### src/rtl/presc_programmable.sv
// presc_programmable: run-time programmable clock prescaler.
// Divides i_clock by a loadable period P and produces a square wave
// with a loadable high-time H plus a one-cycle tick on the last cycle
// of every period. It runs either continuously or as a one-shot.
// New P/H values are held in shadow registers and take effect only at
// a period boundary, or at once while idle, so the outputs never glitch.
module presc_programmable #(
    parameter int unsigned WIDTH          = 20,
    parameter int unsigned DEFAULT_PERIOD = 833334,
    parameter int unsigned DEFAULT_HIGH   = 416667
) (
    input  logic             i_clock,
    input  logic             i_reset_n,
    input  logic             i_enable,
    input  logic             i_oneshot,
    input  logic             i_start,
    input  logic             i_load,
    input  logic [WIDTH-1:0] i_period,
    input  logic [WIDTH-1:0] i_high,
    output logic             o_presc,
    output logic             o_tick,
    output logic             o_busy,
    output logic             o_pending
);

    typedef enum logic [1:0] {
        IDLE    = 2'd0,
        RUN     = 2'd1,
        ONESHOT = 2'd2
    } state_t;

    // A period below 2 cannot produce both a low and a high phase, so it
    // is raised to 2.
    function automatic logic [WIDTH-1:0] clamp_period(input logic [WIDTH-1:0] p);
        return (p < WIDTH'(2)) ? WIDTH'(2) : p;
    endfunction

    // The high-time cannot exceed the (already clamped) period. This keeps
    // P-H from underflowing.
    function automatic logic [WIDTH-1:0] clamp_high(input logic [WIDTH-1:0] h,
                                                    input logic [WIDTH-1:0] p);
        return (h > p) ? p : h;
    endfunction

    localparam logic [WIDTH-1:0] DEF_P = clamp_period(WIDTH'(DEFAULT_PERIOD));
    localparam logic [WIDTH-1:0] DEF_H = clamp_high(WIDTH'(DEFAULT_HIGH), DEF_P);

    // Reset release synchroniser. While armed is low the block stays idle
    // and ignores every input.
    logic [1:0]       sync_ff;
    logic             armed;

    state_t           state;
    state_t           state_nxt;
    logic [WIDTH-1:0] count;
    logic [WIDTH-1:0] count_nxt;

    // Active values set the current period. Shadow values are waiting to be applied.
    logic [WIDTH-1:0] act_p;
    logic [WIDTH-1:0] act_h;
    logic [WIDTH-1:0] act_p_nxt;
    logic [WIDTH-1:0] act_h_nxt;
    logic [WIDTH-1:0] sh_p;
    logic [WIDTH-1:0] sh_h;
    logic [WIDTH-1:0] sh_p_nxt;
    logic [WIDTH-1:0] sh_h_nxt;
    logic             pending_nxt;

    logic [WIDTH-1:0] cap_p;
    logic [WIDTH-1:0] cap_h;
    logic             load_ok;
    logic             wrap;
    logic             apply;
    logic             run_nxt;
    logic             presc_nxt;
    logic             tick_nxt;

    assign armed   = sync_ff[1];
    assign cap_p   = clamp_period(i_period);
    assign cap_h   = clamp_high(i_high, cap_p);
    assign load_ok = armed && i_load;
    assign wrap    = (state != IDLE) && (count == act_p - WIDTH'(1));

    // Two-flop synchroniser: assert is immediate, release takes two clock edges.
    always_ff @(posedge i_clock or negedge i_reset_n) begin
        if (!i_reset_n) begin
            sync_ff <= 2'b00;
        end else begin
            sync_ff <= {sync_ff[0], 1'b1};
        end
    end

    // Next-state logic. The run mode (i_oneshot) is sampled only while in IDLE.
    always_comb begin
        state_nxt = state;
        case (state)
            IDLE: begin
                if (armed && i_enable) begin
                    if (!i_oneshot) begin
                        state_nxt = RUN;
                    end else if (i_start) begin
                        state_nxt = ONESHOT;
                    end
                end
            end
            RUN: begin
                if (!i_enable) begin
                    state_nxt = IDLE;
                end
            end
            ONESHOT: begin
                if (!i_enable || wrap) begin
                    state_nxt = IDLE;
                end
            end
            default: begin
                state_nxt = IDLE;
            end
        endcase
    end

    // Shadow capture and shadow-to-active transfer. A load on the wrap edge
    // is applied on that same edge.
    always_comb begin
        sh_p_nxt    = sh_p;
        sh_h_nxt    = sh_h;
        act_p_nxt   = act_p;
        act_h_nxt   = act_h;
        pending_nxt = o_pending;
        apply       = armed && ((state == IDLE) || wrap);
        if (load_ok) begin
            sh_p_nxt = cap_p;
            sh_h_nxt = cap_h;
        end
        if (apply) begin
            act_p_nxt   = sh_p_nxt;
            act_h_nxt   = sh_h_nxt;
            pending_nxt = 1'b0;
        end else if (load_ok) begin
            pending_nxt = 1'b1;
        end
    end

    // Counter and registered-output decode. The decode uses the post-edge
    // count and active values, so each output matches the count it is shown with.
    always_comb begin
        count_nxt = '0;
        if ((state != IDLE) && (state_nxt != IDLE) && !wrap) begin
            count_nxt = count + WIDTH'(1);
        end
        run_nxt   = (state_nxt != IDLE);
        presc_nxt = run_nxt && (count_nxt >= act_p_nxt - act_h_nxt);
        tick_nxt  = run_nxt && (count_nxt == act_p_nxt - WIDTH'(1));
    end

    // State register.
    always_ff @(posedge i_clock or negedge i_reset_n) begin
        if (!i_reset_n) begin
            state <= IDLE;
        end else begin
            state <= state_nxt;
        end
    end

    // Counter, shadow and active registers. Reset restores the default period and high-time.
    always_ff @(posedge i_clock or negedge i_reset_n) begin
        if (!i_reset_n) begin
            count     <= '0;
            act_p     <= DEF_P;
            act_h     <= DEF_H;
            sh_p      <= DEF_P;
            sh_h      <= DEF_H;
            o_pending <= 1'b0;
        end else begin
            count     <= count_nxt;
            act_p     <= act_p_nxt;
            act_h     <= act_h_nxt;
            sh_p      <= sh_p_nxt;
            sh_h      <= sh_h_nxt;
            o_pending <= pending_nxt;
        end
    end

    // Registered outputs, so the outputs never glitch.
    always_ff @(posedge i_clock or negedge i_reset_n) begin
        if (!i_reset_n) begin
            o_presc <= 1'b0;
            o_tick  <= 1'b0;
            o_busy  <= 1'b0;
        end else begin
            o_presc <= presc_nxt;
            o_tick  <= tick_nxt;
            o_busy  <= run_nxt;
        end
    end

endmodule

### config.mk
export PLATFORM = ihp-sg13g2
export DESIGN_NAME = presc_programmable
export DESIGN_NICKNAME = d
export VERILOG_FILES = /design/src/rtl/presc_programmable.sv
export SDC_FILE = /design/constraint.sdc
export NUM_CORES = 1
export LEC_CHECK = 0
export BUFFER_PORTS_ARGS = -buffer_cell sg13g2_buf_1
export CAP_MARGIN = 30
export CORE_UTILIZATION = 30
export DETAILED_ROUTE_END_ITERATION = 7
export HOLD_SLACK_MARGIN = 0.02
export MAX_ROUTING_LAYER = Metal4
export PLACE_DENSITY = 0.44
export SLEW_MARGIN = 15
export SYNTH_ARGS = -nofsm -noshare
export SYNTH_HDL_FRONTEND = slang
export SYNTH_SLANG_ARGS = --single-unit
export TNS_END_PERCENT = 30
### constraint.sdc
create_clock -name i_clock -period 4.9 [get_ports i_clock]
set_clock_uncertainty 0.1 [all_clocks]
set_input_delay 0.98 -clock i_clock [delete_from_list [all_inputs] [get_ports i_clock]]
set_output_delay 0.98 -clock i_clock [all_outputs]
set_load 0.01 [all_outputs]
Yosys cells after proc, flatten, opt, wreduce, memory -nomap -nowiden
Cells that the tools add are included.
- flip-flop bits (word level): 108
- bits of input ports: 46
- output and inout bits: 4
- word-level logic and storage cells: 53
- add/subtract/negate cells: 4
- $lt $le $gt $ge: 3
- eq/ne operators: 4
- muxes and demuxes: 15
- reductions and logical operators: 16
- operator list (operator ; number):
    20-bit two-way mux ; 7
    20-bit equality test ; 2
    20-bit by 1-bit subtractor with 20-bit output (second input constant) ; 2
    20-bit by 1-bit adder with 20-bit output (second input constant) ; 1
    20-bit greater-or-equal comparator ; 1
    20-bit greater-than comparator ; 1
    20-bit by 2-bit < comparator with 1-bit output (second input constant) ; 1
    20-bit subtractor ; 1
    2-bit two-way mux ; 5
    1-bit logical AND ; 8
    2-bit one-hot mux with 3 select lines ; 1
    2-bit nonzero test ; 3
    2-bit by 1-bit equality test with 1-bit output (second input constant) ; 1
    2-bit equality test (second input constant) ; 1
    1-bit zero test ; 2
    2-bit zero test ; 1
    1-bit logical OR ; 2
    1-bit two-way mux ; 2

Depth between registers and ports, before layout
Gate-level depths: netlist of run 1.
- word-level depth: 12
- depth in mapped cells: 30

Least setup slack after synthesis of run 1
No wires, ideal clock.
- path type: input -> register
- start: input i_period[9]
- end: register o_presc
- setup time: 0.126 ns
- data arrival time: 4.036 ns
- setup slack: 0.637 ns
- stages: 23
- path through: buf_2 > xor2_1 > or4_1 > nor4_1 > and2_1 > a221oi_1 > buf_4 > and2_1 > buf_1 > a221oi_1 > or2_1 > a21o_1 > xnor2_1 > a221oi_1 > a221oi_1 > nand4_1 > a221oi_1 > a221oi_1 > or4_1 > a221oi_1 > a22oi_1 > a21o_1 > a22oi_1
- word-level cells in the longest chain between the ends: 9
- elaborated cells between the ends (all ways): 11
- those cells by class: 1 x add/sub; 3 x order compare; 6 x mux; 1 x reduce/logical
- RTL lines (what ; RTL line ; text):
    from (decl) ; 18 ; input logic [WIDTH-1:0] i_period,
    20-bit by 2-bit < comparator with 1-bit output ; 35 ; return (p < WIDTH'(2)) ? WIDTH'(2) : p;
    20-bit two-way mux * ; 35 ;
    20-bit greater-than comparator ; 42 ; return (h > p) ? p : h;
    20-bit two-way mux ; 42 ;
    20-bit two-way mux ; 131 ; if (load_ok) begin
    20-bit two-way mux ; 135 ; if (apply) begin
    20-bit subtractor * ; 152 ; presc_nxt = run_nxt && (count_nxt >= act_p_nxt - act_h_nxt);
    20-bit greater-or-equal comparator * ; 152 ;
    1-bit logical AND * ; 152 ;
    via presc_nxt ; 75 ; logic presc_nxt;
    to (signal assigned) ; 191 ; o_presc <= presc_nxt;
    to (decl) ; 20 ; output logic o_presc,
The timed path passes the listed nets; every way through them passes the cells marked *.
A chain may end at the register's enable or synchronous reset.

Worst setup path in the final report of run 1
- start: input i_period[11]
- end: register o_presc
Same word-level chain as after synthesis.

==> flow_summary.toml, run 1 <==
[run_status]
status = "finished, violations left"
violations = "fanout limit"

[detailed_routing]
wl_per_cell_um = 30.59
via_per_inst = 6.595
wirelength_um = 43590
via_count = 9398
dr.pass1.iters = 5
route.detailed.drc = 0
drtIter0Drc = 416
postRouteAntennaNets = 0

[worst_setup_path]
path_common_cell = "a221oi_1"
crit_path_max_incr_delay_ns = 0.29
setup.worst_path.start_class = "input port"
crit_fanout = 8
crit_slowest_cell = "or4_1"
critPathBufInv = 6
end_kind = "flop"
reg2reg_depth = 27
critPathKind = "input port to flop"
rr_endpoint = "o_presc$_DFF_PN0_"
arrival_ns = 4.76
timing.rr.start = "act_p[2]$_DFF_PN1_"
crit_family = "compound AO/OA/AOI/OAI gates"
required_ns = 4.98
rrSetupSlack_ns = 0.37

[grt]
grt.total_usage = 0.1047
grt_max_degree = 17
grt_overflow = 0
grt_pass1_vias = 9579
use_metal3 = 0.1220
grtUsagemetal4 = 0
grt_pass1_wl_um = 66430
antenna_found_initial = 0
grt.busiest_layer = "Metal2"
metal2_usage = 0.1876

[synthesis]
synth_ff_type = "dfrbpq_1"
synth_area_um2 = 17480
synth_seq_cells = 108
syn_area_per_cell_um2 = 13.47
yosysSeqAreaShare = 0.3027
syn_nets = 1344
syn_inst = 1298
synth_cell_types = 37
synthTopCellsByArea = "dfrbpq_1 30%, mux2_1 6.6%, xnor2_1 5.9%, o21ai_1 4.8%, nand2_1 4.7%"
synth_top_area_cell = "dfrbpq_1"
synth.top_cell.area_share = 0.3027
ys_warn_count = 1

[clocking]
htreeDepth = 4
numCtsBuffers = 17
hold_buffers = 0
cts-root-buf = "buf_8"
clk_path_buf_depth = 2
insertion_delay_ns = 0.31
clkTransAtPathRegs_ns = 0.03
cts_tree = "done"
clock-sinks = 108

[timing]
tightest_slew_ns = 0.3951
drv_fanout = 1
slew_violations = 0
max_clock_freq_mhz = 213.8
layout_min_cycle_time_ns = 4.676
relSlewSlack = 0.8424
finalHoldViolCount = 0
grt_setup_unrepaired = "false"
final-setup-viol-count = 0
fin_crit_sh = 0.9544

[final_layout]
layout_common_cells = "185 x buf_1, 114 x nand2_1, 108 x dfrbpq_1, 95 x nor2_1, 92 x o21ai_1"
area_delta_synth_final_pct = 7.765
multi_input_area_um2 = 10780
layout_commonest_cell = "buf_1"
nets = 1469
postLayoutCellArea_um2 = 18840
final_core_util = 0.3282
seq_area_um2 = 5291
fillers = 3893
antennaDiodeCount = 0
drive_gt1_frac = 0.04070

[die]
core_um2 = 57380
num_rows = 63
tap_cells = 0
die_area_um2 = 76380
die_y_um = 276.4
die_x_um = 276.4
initial_core_util = 0.3046
ioPinCount = 50

[power]
total_power_mw = 3.341
p_leak_nw = 2468
power_density_nw_per_um2 = 177.4
ir_drop_mv = 2.263

[hold_path]
hold_start = "sync_ff[0]$_DFF_PN0_"
hold_end = "sync_ff[1]$_DFF_PN0_"
hold_depth = 0
worstHoldPathType = "flop to flop"

[place]
numPortBuffers = 49
postPlaceCellArea_um2 = 18020
globalplace.congestion = 0.5546
place_hpwl_um = 36150

[run]
max_cap_viol_count = 0
per-stage QoR:
| step | worst slack [ns] | hold WS [ns] | std cells | setup TNS (ns) |
|---|---|---|---|---|
| final | 0.2235 | 0.09986 | 1425 | 0 |
| after global routing | 0.002329 | 0.1063 | 1425 | 0 |
| after CTS | 0.2412 | 0.1008 | 1422 | 0 |
| after detailed placement | -0.1032 | 0.09071 | 1401 | -0.1032 |
| after global placement | -0.04801 | 0.09649 | 1401 | -0.04801 |
| after floorplan | 0.6371 | 0.08358 | 1298 | 0 |
layout make-up:
| type | count | area share |
|---|---|---|
| Sequential cell | 108 | 0.2809 |
| Tie cell | 1 | 0.0003853 |
| Clock inverter | 4 | 0.001156 |
| Inverter | 78 | 0.02254 |
| Clock buffer | 17 | 0.03978 |
| Timing Repair Buffer | 205 | 0.08275 |
| Multi-Input combinational cell | 1012 | 0.5725 |
worst max path at each step:
| stage | start | to | depth (start not counted) |
|---|---|---|---|
| floorplan | i_period[9] | o_presc$_DFF_PN0_ | 23 |
| global placement | i_period[15] | o_presc$_DFF_PN0_ | 24 |
| detailed placement | i_period[15] | o_presc$_DFF_PN0_ | 24 |
| CTS | act_p[2]$_DFF_PN1_ | o_presc$_DFF_PN0_ | 23 |
| global route | i_period[8] | o_presc$_DFF_PN0_ | 24 |
| finish | i_period[11] | o_presc$_DFF_PN0_ | 26 |
timing repair:
| action | in CTS | in global routing |
|---|---|---|
| endpoints found under the setup margin | 0 | 1 |
| resized for setup | 0 | 3 |
| setup buffers | 0 | 3 |
cells in the mapped netlist, types with 28 or more instances:
cell / number
xor2_1: 30
dfrbpq_1: 108
a21oi_1: 85
a221oi_1: 37
and2_1: 33
nand3_1: 67
nor2_1: 95
inv_1: 78
nor2b_1: 28
nand4_1: 29
nand2b_1: 50
a21o_1: 34
buf_1: 58
xnor2_1: 71
mux2_1: 64
nand2_1: 114
o21ai_1: 92
nor3_1: 46
kinds of logic (layout without fill, tap and decap cells):
family	Yosys count	after routing	synth area share
and+or+nand+nor	568	568	0.2980
AOI/OAI and AO/OA	278	278	0.1668
buffers and inverters	177	304	0.08066
DFF	108	108	0.3027
xor gates and xnor gates	101	101	0.08388
muxes	65	65	0.06758
other	1	1	0.0004153
where the power goes:
group / total, mW / internal (mW) / switching (mW)
Clock: 0.773 / 0.492 / 0.278
Sequential: 1.43 / 1.35 / 0.0780
Combinational: 1.14 / 0.482 / 0.657
Total: 3.34 / 2.33 / 1.01
registers in the layout, indices dropped and copies added (netlist names):
register   flops
o_tick         1
o_busy         1
act_h         20
state          2
o_pending      1
sync_ff        2
sh_h          20
count         20
sh_p          20
act_p         20
o_presc        1
per-layer routing:
layer / part of all wire / vias to the layer above / wire length [um]
Metal5: 0 / - / 0
Metal4: 0.021 / 0 / 901
Metal3: 0.44 / 176 / 19310
Metal2: 0.54 / 4369 / 23380
Metal1: - / 4853 / -
worst reg2reg max path, delay by kind of cell (launching register included):
family	cells	stage delay, ns
simple gates	8	1.49
compound gates	11	1.35
flops	1	0.27
mux	1	0.22
buf+inv	7	1.00
No activity file was read; power rests on OpenSTA's default activity.
==> run 2, diff against run 1 <==
--- a/config.mk
+++ b/config.mk
@@ -12,6 +12,8 @@
 export HOLD_SLACK_MARGIN = 0.02
 export MAX_ROUTING_LAYER = Metal4
 export PLACE_DENSITY = 0.44
+export RECOVER_POWER = 100
+export REMOVE_ABC_BUFFERS = 1
 export SLEW_MARGIN = 15
 export SYNTH_ARGS = -nofsm -noshare
 export SYNTH_HDL_FRONTEND = slang
==> flow_summary.toml, run 2 (synthesis gave the netlist of run 1 again) <==
[timing]
final-setup-viol-count = 0
hold_slack_ns = 0.09239
slew_violations = 0
tns_ns = 0
max_clock_freq_mhz = 215.3
finalHoldViolCount = 0
tightest_slew_ns = 0.3935
layout_min_cycle_time_ns = 4.644
timing.final.ws_setup_ns = 0.2562
drv_fanout = 1
fin_crit_sh = 0.9477
relSlewSlack = 0.8431

[final_layout]
antennaDiodeCount = 0
layout_common_cells = "195 x buf_1, 114 x nand2_1, 108 x dfrbpq_1, 95 x nor2_1, 92 x o21ai_1"
drive_gt1_frac = 0.04910
nets = 1490
area_delta_synth_final_pct = 9.125
fin_cells = 1446
layout_commonest_cell = "buf_1"

[worst_setup_path]
end_kind = "flop"
required_ns = 4.97
crit_fanout = 8
rrSetupSlack_ns = 0.43
reg2reg_depth = 27
setup.worst_path.start_class = "input port"
timing.rr.start = "act_p[1]$_DFF_PN1_"
critPathKind = "input port to flop"
rr_endpoint = "o_presc$_DFF_PN0_"
arrival_ns = 4.72

[grt]
grt_overflow = 0
grt_max_degree = 17
grt_pass1_vias = 9586
antenna_found_initial = 0
grt.total_usage = 0.1038
grt_pass1_wl_um = 66050

[run]
max_cap_viol_count = 0

[detailed_routing]
dr.pass1.iters = 4
via_count = 9335
postRouteAntennaNets = 0
wl_metal4_um = 799
route.detailed.drc = 0
wl_metal2_um = 23420
wirelength_um = 43650
via_per_inst = 6.456
metal3_length_um = 19420
drtIter0Drc = 459
wl_per_cell_um = 30.18

[die]
initial_core_util = 0.3046
num_rows = 63
die_y_um = 276.4
ioPinCount = 50
tap_cells = 0
die_area_um2 = 76380
core_um2 = 57380
die_x_um = 276.4

[clocking]
clk_path_buf_depth = 2
htreeDepth = 4
cts_tree = "done"
insertion_delay_ns = 0.31
cts-root-buf = "buf_8"
numCtsBuffers = 17
clkTransAtPathRegs_ns = 0.03
clock-sinks = 108

[place]
dp.cells = 1417
globalplace.congestion = 0.5903
place_ws_ns = -0.3383
numPortBuffers = 49
place_hpwl_um = 36260

[run_status]
violations = "fanout limit"
status = "finished, violations left"

[hold_path]
hold_depth = 0
hold_end = "sync_ff[1]$_DFF_PN0_"
worstHoldPathType = "flop to flop"
hold_start = "sync_ff[0]$_DFF_PN0_"

[power]
comb_power_share = 0.346
power_density_nw_per_um2 = 176.2
pwr-share-clk = 0.230
ir_drop_mv = 2.547
p_switching_mw = 1.012
seqPwrFrac = 0.425
total_power_mw = 3.361
power.internal_mw = 2.346
p_leak_nw = 2457
sw_frac_of_total = 0.3012
-- run 2: changes by cell type in the layout (fill, tap and decap cells not counted), sizes merged --
cell  delta
buf     +21
-- run 2: cell type report --
class | count | area, um2
inverter | 78 | 424.6
tie | 1 | 7.258
multi-input combinational | 1012 | 10810
timing repair buffer | 226 | 1765
sequential | 108 | 5291
fill | 3886 | 38310
clock buffer | 17 | 749.3
clock inverter | 4 | 21.77
-- run 2: power by group through the flow --
stage          Clock (mW)  Sequential [mW]  Combinational (mW)
5_1_grt             0.816             1.44                1.29
3_3_place_gp            0             1.44                1.15
6_report            0.772             1.43                1.16
2_1_floorplan           0             1.41               0.810
3_5_place_dp            0             1.44                1.15
4_1_cts             0.784             1.43                1.16
-- run 2: worst max-delay path: stages --
cell	delay (ns)
buf_1	0.12
nor4_2	0.27
nand3_1	0.16
nor3_1	0.11
o21ai_1	0.16
a221oi_1	0.18
buf_2	0.13
buf_4	0.12
buf_2	0.10
nand3_1	0.12
a221oi_1	0.18
mux2_1	0.14
a21o_1	0.11
xnor2_1	0.16
a221oi_1	0.13
a221oi_1	0.23
nand4_1	0.14
a221oi_1	0.18
buf_2	0.12
a221oi_1	0.07
or4_1	0.27
a221oi_1	0.19
a22oi_1	0.12
a21o_1	0.14
a22oi_1	0.09
-- run 2: worst max path at each step --
stage | start | endpoint | slack (ns) | depth (start not counted)
CTS | i_period[18] | o_presc$_DFF_PN0_ | 0.07 | 25
detailed placement | i_period[6] | o_presc$_DFF_PN0_ | -0.34 | 24
global route | i_period[14] | o_presc$_DFF_PN0_ | -0.02 | 25
floorplan | i_period[14] | o_presc$_DFF_PN0_ | -0.08 | 20
finish | i_period[14] | o_presc$_DFF_PN0_ | 0.26 | 25
global placement | i_period[6] | o_presc$_DFF_PN0_ | -0.23 | 24
-- run 2: repair_timing --
action | CTS | global route
pin swaps | 0 | 16
setup buffers | 0 | 8
hold buffers | 0 | 0
gates resized for setup | 1 | 9
setup endpoints to repair | 1 | 2
-- run 2: per-stage QoR --
| stage | cell area [um2] | util |
|---|---|---|
| CTS | 18950 | 0.3302 |
| detailed placement | 18160 | 0.3165 |
| floorplan | 16490 | - |
| global route | 19070 | 0.3324 |
| global placement | 18160 | 0.3165 |
| finish | 19070 | 0.3324 |
-- run 2: metal layers --
layer / track usage / part of all wire / up-vias
Metal1: - / - / 4897
Metal2: 0.1841 / 0.54 / 4312
Metal3: 0.1213 / 0.45 / 126
Metal4: 0.001241 / 0.018 / 0
Metal5: - / 0 / -
